File: src/rtl/keypad_pkg_zyq.sv
// keypad_pkg_zyq: shared types and constants for the 4x4 keypad scanner.
// Holds the FSM state encoding, column one-hot drive patterns, keystat
// field positions and two small helpers.
package keypad_pkg_zyq;

  // Scanner FSM states
  typedef enum logic [1:0] {
    ST_SCAN      = 2'd0,
    ST_DEB_PRESS = 2'd1,
    ST_HELD      = 2'd2,
    ST_DEB_REL   = 2'd3
  } kp_state_e;

  // Column drive patterns (one-hot, active-low)
  localparam logic [3:0] COL0_DRIVE = 4'b1110;
  localparam logic [3:0] COL1_DRIVE = 4'b1101;
  localparam logic [3:0] COL2_DRIVE = 4'b1011;
  localparam logic [3:0] COL3_DRIVE = 4'b0111;

  // Row pattern with no key pressed (rows are pulled up)
  localparam logic [3:0] ROWS_IDLE = 4'b1111;

  // keystat field positions
  localparam int KS_WIDTH     = 5;
  localparam int KS_VALID_BIT = 4;
  localparam int KS_CODE_MSB  = 3;
  localparam int KS_CODE_LSB  = 0;

  // Map a column index onto its active-low drive pattern.
  function automatic logic [3:0] col_drive(input logic [1:0] col);
    logic [3:0] drive;
    drive = COL0_DRIVE;
    unique case (col)
      2'd0: drive = COL0_DRIVE;
      2'd1: drive = COL1_DRIVE;
      2'd2: drive = COL2_DRIVE;
      2'd3: drive = COL3_DRIVE;
      default: drive = COL0_DRIVE;
    endcase
    return drive;
  endfunction

  // Index of the lowest-numbered low row; several keys in one column
  // resolve to the smallest row so the code is deterministic.
  function automatic logic [1:0] lowest_low_row(input logic [3:0] rows);
    logic [1:0] idx;
    idx = 2'd3;
    if (!rows[0]) begin
      idx = 2'd0;
    end else if (!rows[1]) begin
      idx = 2'd1;
    end else if (!rows[2]) begin
      idx = 2'd2;
    end else begin
      idx = 2'd3;
    end
    return idx;
  endfunction

endpackage

File: src/rtl/scan_tick_zyq.sv
// scan_tick_zyq: free-running prescaler producing a one-cycle tick every
// DIV clock cycles. The counter wraps from DIV-1 to 0 and the tick is
// asserted while the counter holds DIV-1.
module scan_tick_zyq
  import keypad_pkg_zyq::*;
#(
  parameter int DIV = 50000
) (
  input  logic clk_i,
  input  logic rst_ni,
  output logic tick
);

  localparam int CNT_W = (DIV > 1) ? $clog2(DIV) : 1;
  localparam logic [CNT_W-1:0] CNT_MAX = CNT_W'(DIV - 1);

  logic [CNT_W-1:0] cnt_q;
  logic [CNT_W-1:0] cnt_d;

  assign tick = (cnt_q == CNT_MAX);

  // Next count: wrap on the tick cycle, otherwise advance
  always_comb begin
    cnt_d = cnt_q + CNT_W'(1);
    if (tick) begin
      cnt_d = '0;
    end
  end

  // Counter register, cleared by reset
  always_ff @(posedge clk_i or negedge rst_ni) begin
    if (!rst_ni) begin
      cnt_q <= '0;
    end else begin
      cnt_q <= cnt_d;
    end
  end

endmodule

File: src/rtl/keypad_scan_zyq.sv
// keypad_scan_zyq: 4x4 matrix keypad scanner with debounce.
// Rotates an active-low column drive once per scan tick, freezes on a low
// row, debounces press and release over DEBOUNCE_TICKS ticks and reports
// the key as keystat = {valid, row*4+col} with a one-cycle keypr pulse.
// Optional feature macro: KEY_REPEAT_EN adds auto-repeat pulses every
// REPEAT_TICKS ticks while a key stays held.
module keypad_scan_zyq
  import keypad_pkg_zyq::*;
#(
  parameter int SCAN_DIV       = 50000,
  parameter int DEBOUNCE_TICKS = 4,
  parameter int REPEAT_TICKS   = 250
) (
  input  logic                CLK,
  input  logic                RST,
  input  logic [3:0]          R,
  output logic [3:0]          C,
  output logic [KS_WIDTH-1:0] keystat,
  output logic                keypr
);

  localparam int DEB_W = $clog2(DEBOUNCE_TICKS + 1);
  localparam logic [DEB_W-1:0] DEB_LAST = DEB_W'(DEBOUNCE_TICKS - 1);

  // Configurations below 1 make the counters meaningless
  if (SCAN_DIV < 1 || DEBOUNCE_TICKS < 1 || REPEAT_TICKS < 1) begin : g_bad_cfg
    $error("keypad_scan_zyq: SCAN_DIV, DEBOUNCE_TICKS and REPEAT_TICKS must be >= 1");
  end

  // Row synchronizer
  logic [3:0] r_meta_q;
  logic [3:0] r_sync_q;

  // Scanner state
  kp_state_e             state_q, state_d;
  logic [1:0]            col_q, col_d;
  logic [3:0]            row_cap_q, row_cap_d;
  logic [DEB_W-1:0]      deb_cnt_q, deb_cnt_d;
  logic [KS_WIDTH-1:0]   keystat_q, keystat_d;
  logic                  keypr_q, keypr_d;

`ifdef KEY_REPEAT_EN
  localparam int REP_W = $clog2(REPEAT_TICKS + 1);
  localparam logic [REP_W-1:0] REP_LAST = REP_W'(REPEAT_TICKS - 1);
  logic [REP_W-1:0]      rep_cnt_q, rep_cnt_d;
`endif

  logic tick;
  logic rows_idle;
  logic rows_match;

  scan_tick_zyq #(
    .DIV (SCAN_DIV)
  ) u_scan_tick (
    .clk_i  (CLK),
    .rst_ni (RST),
    .tick   (tick)
  );

  assign rows_idle  = (r_sync_q == ROWS_IDLE);
  assign rows_match = (r_sync_q == row_cap_q);

  // Bring the asynchronous rows into the clock domain (idle level on reset)
  always_ff @(posedge CLK or negedge RST) begin
    if (!RST) begin
      r_meta_q <= ROWS_IDLE;
      r_sync_q <= ROWS_IDLE;
    end else begin
      r_meta_q <= R;
      r_sync_q <= r_meta_q;
    end
  end

  // Scan / debounce FSM; all decisions are taken on scan ticks only
  always_comb begin
    state_d   = state_q;
    col_d     = col_q;
    row_cap_d = row_cap_q;
    deb_cnt_d = deb_cnt_q;
    keystat_d = keystat_q;
    keypr_d   = 1'b0;
`ifdef KEY_REPEAT_EN
    rep_cnt_d = rep_cnt_q;
`endif
    if (tick) begin
      unique case (state_q)
        ST_SCAN: begin
          if (!rows_idle) begin
            // Freeze on this column and remember which rows were low
            state_d   = ST_DEB_PRESS;
            row_cap_d = r_sync_q;
            deb_cnt_d = '0;
          end else begin
            col_d = col_q + 2'd1;
          end
        end
        ST_DEB_PRESS: begin
          if (!rows_match) begin
            // Pattern changed: treat as bounce and resume scanning
            state_d   = ST_SCAN;
            deb_cnt_d = '0;
          end else if (deb_cnt_q == DEB_LAST) begin
            state_d   = ST_HELD;
            deb_cnt_d = '0;
            keypr_d   = 1'b1;
            keystat_d[KS_VALID_BIT]            = 1'b1;
            keystat_d[KS_CODE_MSB:KS_CODE_LSB] = {lowest_low_row(row_cap_q), col_q};
`ifdef KEY_REPEAT_EN
            rep_cnt_d = '0;
`endif
          end else begin
            deb_cnt_d = deb_cnt_q + DEB_W'(1);
          end
        end
        ST_HELD: begin
          // Only the frozen column is driven, so other columns are invisible
          if (rows_idle) begin
            state_d   = ST_DEB_REL;
            deb_cnt_d = '0;
          end
`ifdef KEY_REPEAT_EN
          else if (rep_cnt_q == REP_LAST) begin
            keypr_d   = 1'b1;
            rep_cnt_d = '0;
          end else begin
            rep_cnt_d = rep_cnt_q + REP_W'(1);
          end
`endif
        end
        ST_DEB_REL: begin
          if (!rows_idle) begin
            // Release bounce: key is still down, no new press reported
            state_d   = ST_HELD;
            deb_cnt_d = '0;
`ifdef KEY_REPEAT_EN
            rep_cnt_d = '0;
`endif
          end else if (deb_cnt_q == DEB_LAST) begin
            // Clean release; the code field keeps the last key
            state_d   = ST_SCAN;
            deb_cnt_d = '0;
            keystat_d[KS_VALID_BIT] = 1'b0;
          end else begin
            deb_cnt_d = deb_cnt_q + DEB_W'(1);
          end
        end
        default: begin
          state_d   = ST_SCAN;
          deb_cnt_d = '0;
        end
      endcase
    end
  end

  // FSM and output registers
  always_ff @(posedge CLK or negedge RST) begin
    if (!RST) begin
      state_q   <= ST_SCAN;
      col_q     <= 2'd0;
      row_cap_q <= ROWS_IDLE;
      deb_cnt_q <= '0;
      keystat_q <= '0;
      keypr_q   <= 1'b0;
    end else begin
      state_q   <= state_d;
      col_q     <= col_d;
      row_cap_q <= row_cap_d;
      deb_cnt_q <= deb_cnt_d;
      keystat_q <= keystat_d;
      keypr_q   <= keypr_d;
    end
  end

`ifdef KEY_REPEAT_EN
  // Auto-repeat tick counter, restarted whenever HELD is entered
  always_ff @(posedge CLK or negedge RST) begin
    if (!RST) begin
      rep_cnt_q <= '0;
    end else begin
      rep_cnt_q <= rep_cnt_d;
    end
  end
`endif

  assign C       = col_drive(col_q);
  assign keystat = keystat_q;
  assign keypr   = keypr_q;

endmodule

File: config.mk
export PLATFORM = asap7
export DESIGN_NAME = keypad_scan_zyq
export DESIGN_NICKNAME = d
export VERILOG_FILES = /design/src/rtl/keypad_pkg_zyq.sv /design/src/rtl/scan_tick_zyq.sv /design/src/rtl/keypad_scan_zyq.sv
export SDC_FILE = /design/constraint.sdc
export NUM_CORES = 1
export LEC_CHECK = 0
export BUFFER_PORTS_ARGS = -buffer_cell BUFx2_ASAP7_75t_R
export CORE_MARGIN = 0.5
export CORE_UTILIZATION = 54
export CORNER = TC
export DETAILED_ROUTE_END_ITERATION = 10
export PLACE_DENSITY_LB_ADDON = 0.1
export RECOVER_POWER = 25
export SYNTH_ARGS = -nofsm -noshare
export SYNTH_HDL_FRONTEND = slang
export SYNTH_SLANG_ARGS = --single-unit
File: constraint.sdc
# times in ps, capacitances in fF
create_clock -name CLK -period 288 [get_ports CLK]
set_clock_uncertainty 5 [all_clocks]
set_input_delay 43.2 -clock CLK [delete_from_list [all_inputs] [get_ports CLK]]
set_output_delay 43.2 -clock CLK [all_outputs]
set_load 2 [all_outputs]
==> results.py <==
metrics = {
    "status": {
        "status": "finished, final reports clean",
    },
    "yosys": {
        "synth_simple_gate_area_frac": 0.231,
        "synthXorXnorAreaFrac": 0.0884,
        "synth-seq-cells": 41,
        "yosysWarnings": 1,
        "yosysUniqueCellTypes": 26,
        "synthCells": 188,
        "synth.avg_cell_area_um2": 0.156,
        "seq_area_frac_synth": 0.529,
        "syn_area_um2": 29.4,
        "synth_comb_area_leader": "simple AND/OR/NAND/NOR gates",
        "synthAdderAreaFrac": 0,
        "synth_compound_area_frac": 0.0899,
    },
    "route": {
        "wl_m3_um": 248,
        "detailedRoute.firstPassIterationCount": 4,
        "drtIter0Drc": 33,
        "ant_nets": 0,
        "avgRoutedWirePerCell_um": 1.36,
        "post-route-drc-count": 0,
        "vias": 2003,
        "drt-vias-per-instance": 5.93,
        "wl_m4_um": 30,
        "wl_um": 461,
        "wl_m2_um": 176,
    },
    "worst_hold_path": {
        "hold_path.class": "input port to async pin",
    },
    "clock_network": {
        "cts_buffers": 5,
        "clock_path_buffers": 2,
        "clkLatencyLatePin_ps": 54,
        "numClockSinks": 41,
        "h-tree-depth": 2,
        "cts_tree": "built",
        "clock-root-buffer": "BUFx2",
        "clkTransAtPathRegs_ps": 38,
    },
    "grt": {
        "grt_usage": 0.0895,
        "grt_pass1_wl_um": 782,
        "grt_util_m2": 0.199,
        "grt_pass1_vias": 1803,
        "use_m4": 0.0231,
        "grt_overflow": 0,
        "grt_use_m3": 0.193,
        "grt-busiest-layer": "M2",
        "grt_max_degree": 24,
    },
    "critical_path": {
        "cp-start-kind": "flop",
        "rr_worst_depth": 6,
        "slowest_stage": "DFFASRHQNx1",
        "cp.required_ps": 326,
        "cpLargestDelayFamily": "simple AND/OR/NAND/NOR gates",
        "worst_setup_path_end_kind": "flop",
        "crit_arrival_ps": 325,
        "path_cells": "BUFx3 > OR5x1 > OR3x1 > OR5x1 > XNOR2x1 > AND2x2",
        "slowest_delay_ps": 72,
        "crit_buf_inv": 1,
        "crit_type": "flop to flop",
        "crit_path_frequent_cell": "OR5x1",
        "path_depth": 6,
        "worstPathMaxFanout": 3,
    },
    "cells_and_area": {
        "fin_nets": 289,
        "multi_input_area_um2": 12.4,
        "seqCellArea_um2": 15.5,
        "syn2layout_area_growth_pct": 28.7,
        "drive_gt1_frac": 0.331,
        "filler_cell_count": 297,
        "final_cell_area_um2": 37.8,
        "num_antenna_cells": 0,
        "final_cell_mix": "DFFASRHQNx1 (41), TIEHIx1 (41), INVx1 (30), BUFx2 (29), BUFx3 (28)",
    },
    "power_and_ir_drop": {
        "power_w": 0.000222,
        "vdd_drop_max_uv": 2070,
        "power_density_nw_per_um2": 5880,
        "p_leak_nw": 30.8,
    },
    "placement": {
        "numPortBuffers": 15,
        "place_congestion": 0.541,
        "dpl.hpwl_um": 348,
        "dpl_cell_area_um2": 34.9,
    },
    "floorplanning": {
        "dieArea_um2": 70.1,
        "io_pins": 16,
        "die_x_um": 8.37,
        "core-area_um2": 53.1,
        "rows": 27,
        "start_util": 0.553,
        "fp.dieH_um": 8.37,
    },
    "sta": {
        "tightestPinTransition_ps": 128,
        "finalHoldViolCount": 0,
        "fmax_mhz": 3480,
        "slew_headroom": 0.599,
        "slew_violations": 0,
        "finalCriticalPeriod_ps": 287,
        "setup_viol": 0,
        "timing.final.crit_share": 0.996,
        "grt_setup_unrepaired": "yes",
    },
    "flow_run": {
        "maxCapViolCount": 0,
    },
}
flip-flops by register name (all words and copies together), names as in the netlist:
register and flops:
keypr 1, u_scan_tick.cnt_q 16, row_cap_q 4, state_q 2
deb_cnt_q 3, col_q 2, r_sync_q 4, r_meta_q 4
keystat 5
power breakdown:
group | switching, W | internal, W
Combinational | 0.00000894 | 0.00000431
Clock | 0.0000559 | 0.0000484
Sequential | 0.00000122 | 0.000103
cell type report:
type                    count  share of cell area
well taps                  54              0.0417
flip-flops and latches     41               0.411
inverters                  30              0.0347
tie cells                  41              0.0474
clock buffers               7              0.0204
multi-input cells         111               0.327
repair buffers             53               0.115
clock inverters             1             0.00231
synth_stat cells:
master	count	area, um^2
OR4x1	10	1.02
AO21x1	6	0.525
OA21x2	2	0.204
BUFx2	4	0.292
XNOR2x2	11	1.76
XOR2x2	3	0.481
DFFASRHQNx1	41	15.5
AO221x1	1	0.146
AND2x2	11	0.962
OR5x1	4	0.467
NOR2x1	3	0.262
AOI21x1	9	1.05
AO22x1	1	0.131
TIEHIx1	1	0.0437
XNOR2x1	2	0.350
AND3x1	7	0.612
AND4x1	11	1.12
NAND2x1	8	0.700
OR3x1	10	0.875
OAI21x1	4	0.467
AND5x1	3	0.350
OR2x2	3	0.262
OA211x2	1	0.117
BUFx6f	1	0.146
NAND3x1	1	0.160
INVx1	30	1.31
through the flow:
stage | hold WS (ps) | setup TNS, ps | cells | setup slack, ps | utilization
CTS | 8.22 | -2.85 | 334 | -2.19 | 0.698
global route | 5.76 | -33.0 | 338 | -7.09 | 0.711
detailed placement | 42.0 | -24.4 | 309 | -5.87 | 0.657
finish | 9.38 | 0 | 338 | 1.02 | 0.711
global placement | 41.7 | -4.67 | 309 | -2.10 | 0.657
floorplan | 11.5 | -32.2 | 228 | -19.4 | -
path summary, 6_finish.rpt:
kind	slack, ps	endpoint	startpoint
max	1	u_scan_tick.cnt_q[15]$_DFF_PN0_	u_scan_tick.cnt_q[2]$_DFF_PN0_
min	9	col_q[0]$_DFFE_PN0P_	RST
max reg2reg	1	u_scan_tick.cnt_q[15]$_DFF_PN0_	u_scan_tick.cnt_q[2]$_DFF_PN0_
min reg2reg	39	r_sync_q[0]$_DFF_PN1_	r_meta_q[0]$_DFF_PN1_
max in group asynchronous	180	u_scan_tick.cnt_q[0]$_DFF_PN0_	RST
min in group CLK	10	r_meta_q[1]$_DFF_PN1_	R[1]
cell families after synthesis:
group,count (synthesis)
other,1
AOI/OAI and AO/OA,24
buffers and inverters,35
DFF,41
xor gates and xnor gates,16
and+or+nand+nor,71
layer usage:
layer,vias up,share of wire
M7,-,0
M6,0,0
M5,0,0.015
M4,12,0.065
M3,92,0.54
M2,1116,0.38
M1,783,-
repair_timing:
| item | in CTS | in global routing |
|---|---|---|
| hold buffers | 9 | 0 |
| pin swaps | 5 | 5 |
| resized for setup | 0 | 2 |
| setup buffers | 8 | 4 |
| endpoints found under the hold margin | 14 | 0 |
| endpoints found under the setup margin | 7 | 10 |
(Power assumes the default switching activity.)
